<file path="config.mk">
export PLATFORM = ihp-sg13g2
export DESIGN_NAME = uart_tx_arbiter_flat
export DESIGN_NICKNAME = d
export VERILOG_FILES = /design/src/rtl/uart_tx_arbiter_if.sv /design/src/rtl/uart_tx_arbiter.sv /design/src/flat_wrapper.sv
export SDC_FILE = /design/constraint.sdc
export NUM_CORES = 1
export LEC_CHECK = 0
export ABC_AREA = 1
export BUFFER_PORTS_ARGS = -buffer_cell sg13g2_buf_2
export CORE_ASPECT_RATIO = 1.1
export CORE_MARGIN = 24
export CORE_UTILIZATION = 51
export DETAILED_ROUTE_END_ITERATION = 10
export HOLD_SLACK_MARGIN = 0.02
export PLACE_DENSITY = 0.79
export SLEW_MARGIN = 5
export SYNTH_ARGS = -nofsm -noshare
export SYNTH_HDL_FRONTEND = slang
export SYNTH_SLANG_ARGS = --single-unit
</file>
<file path="constraint.sdc">
create_clock -name i_clk -period 1.2 [get_ports i_clk]
set_input_delay 0.24 -clock i_clk [delete_from_list [all_inputs] [get_ports i_clk]]
set_output_delay 0.24 -clock i_clk [all_outputs]
set_load 0.005 [all_outputs]
</file>
<file path="src/rtl/uart_tx_arbiter_if.sv">
// uart_tx_arbiter_if: request-side and UART-side signals of the UART transmit arbiter
interface uart_tx_arbiter_if;
  logic [3:0]  i_req_valid;
  logic [31:0] i_req_data;
  logic [3:0]  i_req_last;
  logic [3:0]  o_req_ready;
  logic        o_tx_start;
  logic [7:0]  o_tx_data;
  logic        i_tx_busy;
  logic [1:0]  o_grant;
  logic        o_active;
  logic        o_timeout;
  modport master (
    output i_req_valid, i_req_data, i_req_last, i_tx_busy,
    input  o_req_ready, o_tx_start, o_tx_data, o_grant, o_active, o_timeout
  );
  modport slave (
    input  i_req_valid, i_req_data, i_req_last, i_tx_busy,
    output o_req_ready, o_tx_start, o_tx_data, o_grant, o_active, o_timeout
  );
endinterface

</file>
<file path="src/rtl/uart_tx_arbiter.sv">
// uart_tx_arbiter: frame-granular round-robin arbiter feeding four byte streams into one UART transmitter
module uart_tx_arbiter #(
  parameter int TIMEOUT_CYCLES = 1_000_000
) (
  input logic i_clk,
  input logic i_rst,
  uart_tx_arbiter_if.slave bus
);
  localparam int CW = $clog2(TIMEOUT_CYCLES) + 1;
  localparam logic [CW-1:0] TMAX = CW'(TIMEOUT_CYCLES - 1);
  typedef enum logic [1:0] {IDLE, FETCH, START, DRAIN} state_t;
  state_t state;
  logic [1:0] rr_ptr, pick;
  logic last_q;
  logic [CW-1:0] cnt;
  // descending scan so the lowest offset from rr_ptr wins
  always_comb begin
    pick = rr_ptr;
    for (int i = 3; i >= 0; i--)
      if (bus.i_req_valid[rr_ptr + 2'(i)]) pick = rr_ptr + 2'(i);
  end
  always_ff @(posedge i_clk) begin
    if (i_rst) begin
      state <= IDLE;
      rr_ptr <= '0;
      bus.o_grant <= '0;
      bus.o_req_ready <= '0;
      bus.o_tx_start <= 1'b0;
      bus.o_tx_data <= '0;
      bus.o_active <= 1'b0;
      bus.o_timeout <= 1'b0;
      last_q <= 1'b0;
      cnt <= '0;
    end else begin
      bus.o_timeout <= 1'b0;
      case (state)
        IDLE: if (|bus.i_req_valid) begin
          bus.o_grant <= pick;
          bus.o_req_ready <= 4'b1 << pick;
          bus.o_active <= 1'b1;
          state <= FETCH;
        end
        FETCH: if (bus.i_req_valid[bus.o_grant]) begin
          bus.o_tx_data <= bus.i_req_data[{bus.o_grant, 3'b0} +: 8];
          last_q <= bus.i_req_last[bus.o_grant];
          bus.o_req_ready <= '0;
          bus.o_tx_start <= 1'b1;
          cnt <= '0;
          state <= START;
        end
        START: if (bus.i_tx_busy) begin
          bus.o_tx_start <= 1'b0;
          state <= DRAIN;
        end else if (cnt == TMAX) begin
          bus.o_tx_start <= 1'b0;
          bus.o_timeout <= 1'b1;
          bus.o_active <= 1'b0;
          rr_ptr <= bus.o_grant + 2'd1;
          state <= IDLE;
        end else cnt <= cnt + 1'b1;
        DRAIN: if (!bus.i_tx_busy) begin
          if (last_q) begin
            bus.o_active <= 1'b0;
            rr_ptr <= bus.o_grant + 2'd1;
            state <= IDLE;
          end else begin
            bus.o_req_ready <= 4'b1 << bus.o_grant;
            state <= FETCH;
          end
        end
        default: state <= IDLE;
      endcase
    end
  end
endmodule

</file>
<file path="src/flat_wrapper.sv">
// flat-port wrapper written by rule: the top's interface ports become plain ports
module uart_tx_arbiter_flat 
#(
  parameter int TIMEOUT_CYCLES = 1_000_000
)
  (i_clk, i_rst, bus_i_req_valid, bus_i_req_data, bus_i_req_last, bus_i_tx_busy, bus_o_req_ready, bus_o_tx_start, bus_o_tx_data, bus_o_grant, bus_o_active, bus_o_timeout);
  uart_tx_arbiter_if bus_i ();
  input logic i_clk;
  input logic i_rst;
  input wire logic [$bits(bus_i.i_req_valid)-1:0] bus_i_req_valid;
  input wire logic [$bits(bus_i.i_req_data)-1:0] bus_i_req_data;
  input wire logic [$bits(bus_i.i_req_last)-1:0] bus_i_req_last;
  input wire logic [$bits(bus_i.i_tx_busy)-1:0] bus_i_tx_busy;
  output wire logic [$bits(bus_i.o_req_ready)-1:0] bus_o_req_ready;
  output wire logic [$bits(bus_i.o_tx_start)-1:0] bus_o_tx_start;
  output wire logic [$bits(bus_i.o_tx_data)-1:0] bus_o_tx_data;
  output wire logic [$bits(bus_i.o_grant)-1:0] bus_o_grant;
  output wire logic [$bits(bus_i.o_active)-1:0] bus_o_active;
  output wire logic [$bits(bus_i.o_timeout)-1:0] bus_o_timeout;
  assign bus_i.i_req_valid = bus_i_req_valid;
  assign bus_i.i_req_data = bus_i_req_data;
  assign bus_i.i_req_last = bus_i_req_last;
  assign bus_i.i_tx_busy = bus_i_tx_busy;
  assign bus_o_req_ready = bus_i.o_req_ready;
  assign bus_o_tx_start = bus_i.o_tx_start;
  assign bus_o_tx_data = bus_i.o_tx_data;
  assign bus_o_grant = bus_i.o_grant;
  assign bus_o_active = bus_i.o_active;
  assign bus_o_timeout = bus_i.o_timeout;
  uart_tx_arbiter #(.TIMEOUT_CYCLES(TIMEOUT_CYCLES)) u_core (.i_clk(i_clk), .i_rst(i_rst), .bus(bus_i));
endmodule
</file>
Yosys cells after proc, flatten, opt, wreduce, memory -nomap -nowiden
Cells that the tools add are included.

word-level totals
  register bits after elaboration = 43
  latch bits = 0
  memory bits (writable) = 0
  bits in read-only memories = 0
  input bits = 43
  output and inout bits = 17
  word-level logic and storage cells = 99
  memories kept = 0

cells by class
  add/sub/neg operators = 5
  multiply operators = 0
  divide/modulo/power cells = 0
  magnitude comparators = 5
  equality and inequality tests = 13
  shift-type cells = 3
  mux-type cells = 47
  bitwise operators = 1
  reductions and logical operators = 15

operator list
  cell                                                         number
  2-to-1 mux 21 bit                                            3
  case mux 21 bit (2 select lines)                             1
  variable part select 32 x 6 -> 8 bit                         1
  2-to-1 mux 2 bit                                             13
  adder 21 x 1 -> 21 bit (second input constant)               1
  equality test 21 x 20 -> 1 bit (second input constant)       1
  2-to-1 mux 4 bit                                             4
  less-than comparator 2 x 3 -> 1 bit (second input constant)  5
  2-to-1 mux 1 bit                                             15
  binary-select mux 1 bit (select 2 bit)                       6
  case mux 4 bit (3 select lines)                              1
  AND reduction 5 bit                                          2
  inequality test 2 x 1 -> 1 bit (second input constant)       4
  inequality test 2 bit (second input constant)                4
  case mux 2 bit (4 select lines)                              1
  AND reduction 4 bit                                          2
  left shift 1 x 2 -> 4 bit (first input constant)             2
  AND reduction 6 bit                                          1
  nonzero test 3 bit                                           2
  adder 2 x 1 -> 2 bit (second input constant)                 2
  adder 2 bit (second input constant)                          2
  equality test 2 bit (second input constant)                  2
  case mux 2 bit (2 select lines)                              1
  AND reduction 2 bit                                          2
  10 further kinds                                             11

Depth between registers and ports, before layout
Gate-level depths: netlist of the first run.

  word-level depth = 10
  depth in mapped cells = 13
  depth with buffers taken out = 13

Least setup slack after synthesis of the first run
Ideal clock, no wire load.

  path type = register to register
  start = register u_core.cnt[0]
  end = register u_core.cnt[14]
  library setup time = 119 ps
  arrival time = 1039 ps
  required time = 1081 ps
  path slack = 42 ps
  cell stages (with the launch flop) = 11
  path buffers = 0
  clock period less this slack = 1158 ps
  cells stage by stage = dfrbpq_1 nand2_2 inv_2 nand4_1 nor3_2 nand3_1 nor3_2 nand3_1 nand2_1 nand2_2 nor2b_2

on the way
  longest elaborated chain between the ends = 4
  elaborated cells on any way between the ends = 7
  classes of those cells = 1 x add/sub; 2 x eq/ne; 3 x mux; 1 x reduce/logical

RTL lines
  element                           RTL line               RTL
  start: declaration                uart_tx_arbiter.sv:15  logic [CW-1:0] cnt;
  start signal: assignment          uart_tx_arbiter.sv:60  end else cnt <= cnt + 1'b1;
  adder 21 x 1 -> 21 bit            uart_tx_arbiter.sv:60
  2-to-1 mux 21 bit                 uart_tx_arbiter.sv:54  end else if (cnt == TMAX) begin
  2-to-1 mux 21 bit                 uart_tx_arbiter.sv:51  START: if (bus.i_tx_busy) begin
  case mux 21 bit (2 select lines)  uart_tx_arbiter.sv:36  case (state)

Several ways; a longest one is shown, not always the timed one. The select of a mux whose other input is x is not followed.
A chain may end at the register's enable or synchronous reset.

Final worst setup path of the first run
  start = register u_core.cnt[4]
  end = register u_core.cnt[20]

The elaborated chain is that of the path after synthesis.

==> results of run 1 <==
[cell type report]
| class | count | area share |
|---|---|---|
| Inverter | 53 | 0.0463 |
| Timing Repair Buffer | 183 | 0.232 |
| Clock buffer | 9 | 0.0183 |
| Tie cell | 43 | 0.0438 |
| Multi-Input combinational cell | 252 | 0.357 |
| Clock inverter | 5 | 0.00382 |
| Sequential cell | 43 | 0.298 |
[placed cells by master (no fill, tap or decap)]
| master | Yosys | final |
|---|---|---|
| a21o_1 | 1 | 1 |
| a21oi_1 | 48 | 43 |
| a21oi_2 | 1 | 6 |
| a221oi_1 | 3 | 3 |
| a22oi_1 | 3 | 3 |
| and2_1 | 2 | 2 |
| and3_1 | 1 | 1 |
| buf_1 | 8 | 95 |
| buf_16 | 0 | 1 |
| buf_2 | 2 | 76 |
| buf_4 | 2 | 12 |
| buf_8 | 1 | 8 |
| dfrbpq_1 | 43 | 34 |
| dfrbpq_2 | 0 | 9 |
| inv_1 | 50 | 43 |
| inv_2 | 3 | 13 |
| inv_4 | 0 | 1 |
| inv_8 | 0 | 1 |
| mux2_1 | 9 | 9 |
| nand2_1 | 56 | 38 |
| nand2_2 | 3 | 21 |
| nand3_1 | 21 | 21 |
| nand3b_1 | 1 | 1 |
| nand4_1 | 7 | 7 |
| nor2_1 | 29 | 15 |
| nor2_2 | 5 | 19 |
| nor2b_1 | 6 | 4 |
| nor2b_2 | 1 | 3 |
| nor3_1 | 11 | 1 |
| nor3_2 | 2 | 12 |
| nor4_1 | 1 | 1 |
| nor4_2 | 1 | 1 |
| o21ai_1 | 38 | 38 |
| tiehi | 1 | 43 |
| xnor2_1 | 1 | 1 |
| xor2_1 | 1 | 1 |
[kinds of logic (layout without fill, tap and decap cells)]
logic type	count (synthesis)	count (layout)	share of synthesized area
AND/OR/NAND/NOR	147	147	0.257
AO/OA/AOI/OAI	94	94	0.182
buffers and inverters	66	250	0.0870
flip-flops	43	43	0.434
multiplexers	9	9	0.0336
XOR/XNOR	2	2	0.00597
other	1	43	0.00149
[power breakdown]
group	internal (W)	total [W]	switching (W)
logic	0.00102	0.00218	0.00116
registers	0.00228	0.00240	0.000115
clock network	0.000288	0.000626	0.000338
total	0.00359	0.00520	0.00161
[worst min-delay path by stage]
stage,endpoint,slack (ns),startpoint,cells past startpoint
4_1_cts,u_core.state[1]$_SDFFE_PP0P_,0.16,i_rst,2
3_5_place_dp,u_core.bus.o_tx_start$_SDFFE_PP0P_,0.29,u_core.bus.o_tx_start$_SDFFE_PP0P_,2
2_1_floorplan,u_core.bus.o_tx_start$_SDFFE_PP0P_,0.27,u_core.bus.o_tx_start$_SDFFE_PP0P_,2
6_report,u_core.state[1]$_SDFFE_PP0P_,0.18,i_rst,2
3_3_place_gp,u_core.bus.o_tx_start$_SDFFE_PP0P_,0.28,u_core.bus.o_tx_start$_SDFFE_PP0P_,2
5_1_grt,u_core.bus.o_active$_SDFFE_PP0P_,0.16,i_rst,2
[stage by stage]
stage / setup slack [ns] / instance area [um2] / cells / power (W) / setup TNS [ns]
floorplan: 0.0423 / 5160 / 404 / 0.00342 / 0
global placement: -0.130 / 6270 / 543 / 0.00396 / -1.60
detailed placement: -0.183 / 6270 / 543 / 0.00400 / -2.59
CTS: -0.0909 / 6790 / 583 / 0.00483 / -1.08
global route: -0.322 / 7130 / 588 / 0.00549 / -6.47
finish: -0.193 / 7130 / 588 / 0.00520 / -3.09
[layer usage]
layer	track usage	vias up	share of wire	routed length [um]
Metal5	0	-	0	0
Metal4	0.00179	0	0.057	724
Metal3	0.101	145	0.37	4630
Metal2	0.208	1432	0.58	7300
Metal1	-	1644	-	-
[registers in the layout, summed over array words and instances, names as in the netlist]
register / flops
u_core.bus.o_tx_data: 8
u_core.bus.o_timeout: 1
u_core.state: 2
u_core.bus.o_req_ready: 4
u_core.rr_ptr: 2
u_core.last_q: 1
u_core.bus.o_grant: 2
u_core.cnt: 21
u_core.bus.o_tx_start: 1
u_core.bus.o_active: 1
[worst max-delay path, cell delays in order (launching register included)]
cell and delay, ns:
dfrbpq_2 0.20, nand3_1 0.10, nor2_2 0.10, nand2_2 0.08, buf_1 0.08, nor4_2 0.15
nand3_1 0.15, nor2_2 0.11, nand3_1 0.12, o21ai_1 0.12, nor2b_1 0.05
[what timing repair did]
action	CTS	global route
endpoints found under the setup margin	31	40
resized for setup	32	72
pin swaps	13	33
setup buffers	28	12
==> impl_metrics.json, run 1 <==
{
  "die_w_um": 141,
  "area.sequential_um2": 2120,
  "crit_path_end_kind": "register",
  "slew_viol_final": 0,
  "yosysWarningCount": 1,
  "port_buffers": 59,
  "rsz0062_at_grt": "true",
  "post-synth-top-area-cell": "dfrbpq_1",
  "synthCells": 362,
  "cts_num_sinks": 43,
  "period_share": 1.16,
  "dieArea_um2": 21200,
  "antenna_found_initial": 0,
  "grt_pass1_vias": 3045,
  "clkTransAtPathRegs_ns": 0.05,
  "max_freq_mhz": 718,
  "synth_common_cells": "56 x nand2_1, 50 x inv_1, 48 x a21oi_1",
  "synth.distinct_cells": 32,
  "ant_nets": 0,
  "syn_area_um2": 4860,
  "drt_iter0_drc": 259,
  "wl_mm": 12.7,
  "hold_buffers": 0,
  "synth_ff_type": "dfrbpq_1",
  "cts_max_path_buffers": 2,
  "hold_violations": 0,
  "reg2reg_slack_ns": -0.19,
  "r2r_end": "u_core.cnt[20]$_SDFFE_PP0P_",
  "relSlewSlack": 0.873,
  "cts_buffers": 9,
  "nWellTaps": 0,
  "final_util": 0.783,
  "r2r_cells": 10,
  "overflow": 0,
  "crit_arrival_ns": 1.51,
  "hold_path_class": "input pin to register",
  "clock_latency_ns": 0.24,
  "syn_area_per_cell_um2": 13.4,
  "drv_cap": 0,
  "crit_fanout": 3,
  "coreArea_um2": 9100,
  "dp.final_hpwl_mm": 8.52,
  "grt_pass1_wl_mm": 17.8,
  "grt_max_degree": 9,
  "synthTopCellsByArea": "dfrbpq_1 43%, a21oi_1 9.0%, nand2_1 8.4%",
  "yosysTopAreaCellShare": 0.434,
  "clock_skew_ns": 0.0119,
  "synth-seq-cells": 43,
  "fin_hold_ws_ns": 0.180,
  "fillCellCount": 376,
  "setup_viol": 31,
  "layout_min_cycle_time_ns": 1.39,
  "layout-drive-gt1-share": 0.311,
  "violations": "negative setup slack",
  "vias_per_cell": 5.48,
  "cp-start-kind": "register",
  "drc_errors": 0,
  "drv_fanout": 0,
  "powerDensity_nw_per_um2": 730,
  "outcome": "finished with violations",
  "diodes": 0,
  "grtUsageTotal": 0.0741,
  "synth.yosys.seq_area_share": 0.434,
  "cts_tree": "built",
  "io_pins": 60,
  "area_growth_pct": 46.6,
  "worstPathRequired_ns": 1.31,
  "initial_core_util": 0.534,
  "fin_nets": 628,
  "vdd.ir_drop.worst_mv": 16.8,
  "wl_per_cell_um": 21.5,
  "root_buffer": "buf_4",
  "synth_most_common_cell": "nand2_1",
  "num_vias": 3221,
  "leakage_nw": 174,
  "worst_slew_pin_slew_ns": 0.319,
  "firstDrtPassIters": 4,
  "startpoint": "u_core.cnt[4]$_SDFFE_PP0P_",
  "gp_congestion": 0.538,
  "row_count": 26,
  "crit_path_end": "u_core.cnt[20]$_SDFFE_PP0P_",
  "multiInputGateArea_um2": 2550,
  "worstReg2RegStart": "u_core.cnt[4]$_SDFFE_PP0P_",
  "h-tree-depth": 3,
  "critPathKind": "register to register",
  "setup_ws_ns": -0.193,
  "die_y_um": 150
}
(Power assumes the default switching activity.)
==> run 2, diff against run 1 <==
SKIP_CTS_REPAIR_TIMING = 1   (was default)
==> run 2 against run 1 <==
Net effect: total power down 4.5%; worst hold slack worse by 0.0086 ns; the run still ends with negative setup slack unresolved; largest power group unchanged; global-route usage down 0.56 points.
==> impl_metrics.json, run 2 (synthesis results as in run 1) <==
{
  "drt_iter0_drc": 192,
  "clock_skew_ns": 0.00495,
  "outcome": "finished with violations",
  "drv_fanout": 0,
  "crit_arrival_ns": 1.52,
  "cp_num_cells": 10,
  "grtUsageTotal": 0.0685,
  "comb_power_share": 0.396,
  "antenna_found_initial": 0,
  "wl_metal4_um": 388,
  "initial_core_util": 0.534,
  "die_y_um": 150,
  "cp-start-kind": "register",
  "layout-drive-gt1-share": 0.287,
  "firstDrtPassIters": 4,
  "die_w_um": 141,
  "row_count": 26,
  "gp_congestion": 0.538,
  "vias_per_cell": 5.19,
  "h-tree-depth": 3,
  "cts_num_sinks": 43,
  "io_pins": 60,
  "wl_metal2_mm": 6.47,
  "dp.final_hpwl_mm": 8.52,
  "post_dp_cell_area_um2": 6270,
  "reg2reg_slack_ns": -0.21,
  "vdd.ir_drop.worst_mv": 7.51,
  "p_sw_frac": 0.300,
  "dieArea_um2": 21200,
  "worstPathRequired_ns": 1.31,
  "hold_path_class": "input pin to register",
  "rsz0062_at_grt": "true",
  "whs_path_depth": 2,
  "switchingPower_w": 0.00149,
  "ant_nets": 0,
  "grt_max_degree": 9,
  "num_vias": 3007,
  "cts_tree": "built",
  "tns_ns": -3.90,
  "leakage_nw": 180,
  "crit_slowest_cell": "dfrbpq_2",
  "hold_path.startpoint": "i_rst",
  "port_buffers": 59,
  "layout_min_cycle_time_ns": 1.41,
  "p_total_w": 0.00497,
  "wl_per_cell_um": 19.1,
  "layout_commonest_cell": "buf_1",
  "root_buffer": "buf_4",
  "hold-path-endpoint": "u_core.state[1]$_SDFFE_PP0P_",
  "largest_reg_flops": 21,
  "relSlewSlack": 0.874,
  "r2r_cells": 10,
  "p_int_w": 0.00348,
  "violations": "negative setup slack",
  "clkTransAtPathRegs_ns": 0.05,
  "hold_violations": 0,
  "setup_viol": 27,
  "worst_slew_pin_slew_ns": 0.316,
  "grt_pass1_vias": 2913,
  "nWellTaps": 0,
  "coreArea_um2": 9100,
  "powerDensity_nw_per_um2": 714,
  "top_regs": "u_core.cnt x21, u_core.bus.o_tx_data x8, u_core.bus.o_req_ready x4",
  "cts_buffers": 9,
  "stdcell_area_um2": 6950,
  "area_growth_pct": 43.1,
  "final_util": 0.764,
  "startpoint": "u_core.cnt[2]$_SDFFE_PP0P_",
  "critPathKind": "register to register",
  "crit_fanout": 3,
  "wl_metal3_mm": 4.20,
  "clkPwrFrac": 0.123,
  "top_register": "u_core.cnt",
  "crit_family": "simple AND/OR/NAND/NOR gates",
  "p_seq_frac": 0.481,
  "overflow": 0,
  "max_freq_mhz": 712,
  "final_cell_mix": "95 x buf_1, 69 x buf_2, 46 x inv_1",
  "slew_viol_final": 0,
  "clock_latency_ns": 0.22,
  "crit_buf_inv": 1,
  "worstReg2RegStart": "u_core.cnt[2]$_SDFFE_PP0P_",
  "setup_ws_ns": -0.205,
  "grt_pass1_wl_mm": 16.6,
  "drc_errors": 0,
  "slowest_delay_ns": 0.20,
  "r2r_end": "u_core.cnt[13]$_SDFFE_PP0P_",
  "drv_cap": 0,
  "cts_max_path_buffers": 2,
  "period_share": 1.17,
  "critical_path.cell_chain": "nand2_2 > nor2b_2 > nand4_1 > nor3_2 > nand3_1 > nor3_2 > buf_1 > nand2_2 > a21oi_2 > and2_1",
  "wl_mm": 11.1,
  "fin_nets": 619,
  "diodes": 0,
  "crit_path_end_kind": "register"
}
## run 2: cell types whose count changed in the layout (fill, tap and decap cells not counted), moves of 3 or more
| cell | delta |
|---|---|
| buf_2 | -7 |
| dfrbpq_1 | +3 |
| inv_1 | +3 |
| nor3_2 | -3 |
| nor3_1 | +3 |
| dfrbpq_2 | -3 |
## run 2: stage by stage
step,cells,setup slack [ns],hold WS (ns)
4_1_cts,557,-0.157,0.164
6_report,579,-0.205,0.171
2_1_floorplan,404,0.0423,0.273
3_3_place_gp,543,-0.130,0.282
5_1_grt,579,-0.335,0.156
3_5_place_dp,543,-0.183,0.286
## run 2: final cells by class
class	count	area, um2
Multi-Input combinational cell	252	2530
Fill cell	396	2150
Sequential cell	43	2120
Timing Repair Buffer	174	1520
Inverter	53	314
Tie cell	43	312
Clock buffer	9	131
Clock inverter	5	27.2
## run 2: worst reg2reg max path, delay by kind of cell (launching register included)
family	cells	stage delay, ns
and+or+nand+nor	8	0.93
AOI/OAI and AO/OA	1	0.07
buffers and inverters	1	0.11
DFF	1	0.20
## run 2: power by group through the flow
| stage | Clock (W) | Combinational, W | Sequential, W |
|---|---|---|---|
| global placement | 0 | 0.00156 | 0.00239 |
| CTS | 0.000626 | 0.00161 | 0.00238 |
| global route | 0.000688 | 0.00219 | 0.00241 |
| detailed placement | 0 | 0.00160 | 0.00240 |
| floorplan | 0 | 0.00104 | 0.00238 |
| finish | 0.000609 | 0.00197 | 0.00239 |
## run 2: worst max-delay path by stage
stage / endpoint / slack [ns]
after global placement: u_core.cnt[10]$_SDFFE_PP0P_ / -0.13
after CTS: u_core.cnt[14]$_SDFFE_PP0P_ / -0.16
after detailed placement: u_core.cnt[10]$_SDFFE_PP0P_ / -0.18
final: u_core.cnt[13]$_SDFFE_PP0P_ / -0.21
after global routing: u_core.cnt[14]$_SDFFE_PP0P_ / -0.34
after floorplan: u_core.cnt[14]$_SDFFE_PP0P_ / 0.04
## run 2: layer usage
layer   GRT usage  vias to the layer above  share of wire
Metal1          -                     1623              -
Metal2      0.189                     1305           0.59
Metal3     0.0966                       79           0.38
Metal4          0                        0          0.035
Metal5          0                        -              0
==> run 3, diff against run 2 <==
SKIP_CTS_REPAIR_TIMING = default   (was 1)
SKIP_LAST_GASP = 1   (was default)
==> run 3 against run 2 <==
Net effect: the run still ends with negative setup slack unresolved; cell count grew 1.4%; non-clock buffer count is 8 higher; worst setup slack better by 0.013 ns; combinational power is 6% higher; critical endpoint is now u_core.cnt[7]$_SDFFE_PP0P_; largest power group unchanged.
==> impl_metrics.json, run 3 (synthesis results as in run 1) <==
{
  "outcome": "finished with violations",
  "violations": "negative setup slack",
  "top_usage_layer": "Metal2",
  "top_register": "u_core.cnt",
  "powerDensity_nw_per_um2": 723,
  "worstPathRequired_ns": 1.30,
  "final_cell_mix": "96 x buf_1, 76 x buf_2, 43 x inv_1, 43 x a21oi_1, 43 x tiehi",
  "grt_use_metal2": 0.208,
  "wl_mm": 12.4,
  "num_vias": 3199,
  "hold-path-endpoint": "u_core.state[1]$_SDFFE_PP0P_",
  "whs_path_depth": 2,
  "leakage_nw": 176,
  "p_total_w": 0.00511,
  "grt_pass1_wl_mm": 17.9,
  "wl_per_cell_um": 21.1,
  "clock_skew_ns": 0.00619,
  "antenna_found_initial": 0,
  "cts_max_path_buffers": 2,
  "worstReg2RegStart": "u_core.cnt[19]$_SDFFE_PP0P_",
  "rsz0062_at_grt": "true",
  "fillCellCount": 387,
  "multiInputGateArea_um2": 2530,
  "area_growth_pct": 45.4,
  "relSlewSlack": 0.874,
  "firstDrtPassIters": 4,
  "hold_buffers": 0,
  "area.sequential_um2": 2120,
  "cp-start-kind": "register",
  "drc_errors": 0,
  "die_w_um": 141,
  "hold_violations": 0,
  "cts_num_sinks": 43,
  "h-tree-depth": 3,
  "hold_path.startpoint": "i_rst",
  "drv_cap": 0,
  "grt_max_degree": 9,
  "tns_ns": -3.83,
  "slew_viol_final": 0,
  "worst_slew_pin_slew_ns": 0.316,
  "r2r_cells": 11,
  "drv_fanout": 0,
  "io_pins": 60,
  "hold_path_class": "input pin to register",
  "gr-usage-metal4": 0.00179,
  "r2r_end": "u_core.cnt[7]$_SDFFE_PP0P_",
  "row_count": 26,
  "fin_nets": 627,
  "vias_per_cell": 5.45,
  "root_buffer": "buf_4",
  "grtUsageTotal": 0.0741,
  "initial_core_util": 0.534,
  "reg2reg_slack_ns": -0.19,
  "stdcell_count": 587,
  "die_y_um": 150,
  "diodes": 0,
  "port_buffers": 59,
  "layout_commonest_cell": "buf_1",
  "vdd.ir_drop.worst_mv": 12.7,
  "gp_congestion": 0.538,
  "period_share": 1.16,
  "grt_pass1_vias": 3046,
  "setup_ws_ns": -0.193,
  "dieArea_um2": 21200,
  "post-place-cells": 543,
  "crit_arrival_ns": 1.49,
  "max_freq_mhz": 718,
  "cts_buffers": 9,
  "layout_min_cycle_time_ns": 1.39,
  "coreArea_um2": 9100,
  "dp.final_hpwl_mm": 8.52,
  "drt_iter0_drc": 259,
  "post_dp_cell_area_um2": 6270,
  "clock_latency_ns": 0.23,
  "stdcell_area_um2": 7070,
  "ant_nets": 0,
  "nWellTaps": 0,
  "critPathKind": "register to register",
  "crit_fanout": 4,
  "layout-drive-gt1-share": 0.303,
  "cts_tree": "built",
  "clkTransAtPathRegs_ns": 0.04,
  "setup_viol": 31,
  "top_regs": "u_core.cnt x21, u_core.bus.o_tx_data x8, u_core.bus.o_req_ready x4",
  "largest_reg_flops": 21,
  "crit_path_end_kind": "register",
  "grt_util_metal3": 0.101,
  "overflow": 0
}
==> run 3: changes by cell type in the layout (fill, tap and decap cells not counted), sizes merged <==
| cell | delta |
|---|---|
| buf | +8 |
==> run 3: metal layers <==
metal / wire (um) / up-vias / part of all wire
Metal5: 5 / - / 0.00040
Metal4: 768 / 4 / 0.062
Metal3: 4560 / 143 / 0.37
Metal2: 7080 / 1409 / 0.57
Metal1: - / 1643 / -
==> run 3: stage by stage <==
stage	util	hold slack [ns]	worst slack, ns
5_1_grt	0.776	0.162	-0.325
2_1_floorplan	-	0.273	0.0423
4_1_cts	0.745	0.164	-0.0909
3_3_place_gp	0.688	0.282	-0.130
3_5_place_dp	0.688	0.286	-0.183
6_report	0.776	0.177	-0.193
==> run 3: layout make-up <==
cell class / instances / area share
Multi-Input combinational cell: 252 / 0.358
Sequential cell: 43 / 0.300
Timing Repair Buffer: 182 / 0.229
Inverter: 53 / 0.0467
Tie cell: 43 / 0.0442
Clock buffer: 9 / 0.0185
Clock inverter: 5 / 0.00385
==> run 3: critical path: stages, from the launching register on <==
cell	delay, ns
dfrbpq_1	0.22
nand4_1	0.21
nor2_1	0.11
nand3_1	0.16
nor2_2	0.08
nor2_2	0.07
buf_8	0.09
inv_8	0.03
buf_1	0.08
nor3_2	0.05
buf_2	0.09
nor3_2	0.07
==> run 3: power by group <==
group / switching [W] / internal [W] / total, W
Combinational: 0.00112 / 0.000968 / 0.00209
Sequential: 0.000115 / 0.00228 / 0.00240
Clock: 0.000329 / 0.000288 / 0.000617
==> run 3: worst max path at each step <==
stage                                              to                   startpoint
after global routing      u_core.cnt[10]$_SDFFE_PP0P_  u_core.cnt[19]$_SDFFE_PP0P_
after CTS                 u_core.cnt[20]$_SDFFE_PP0P_   u_core.cnt[2]$_SDFFE_PP0P_
final                      u_core.cnt[7]$_SDFFE_PP0P_  u_core.cnt[19]$_SDFFE_PP0P_
after global placement    u_core.cnt[10]$_SDFFE_PP0P_           bus_i_req_valid[0]
after floorplan           u_core.cnt[14]$_SDFFE_PP0P_   u_core.cnt[0]$_SDFFE_PP0P_
after detailed placement  u_core.cnt[10]$_SDFFE_PP0P_           bus_i_req_valid[2]
==> run 3: what timing repair did <==
item | CTS | global route
hold endpoints to repair | 0 | 0
resized for setup | 31 | 66
cloned | 0 | 0
pin swaps | 13 | 33
setup buffers | 28 | 11
endpoints found under the setup margin | 31 | 40
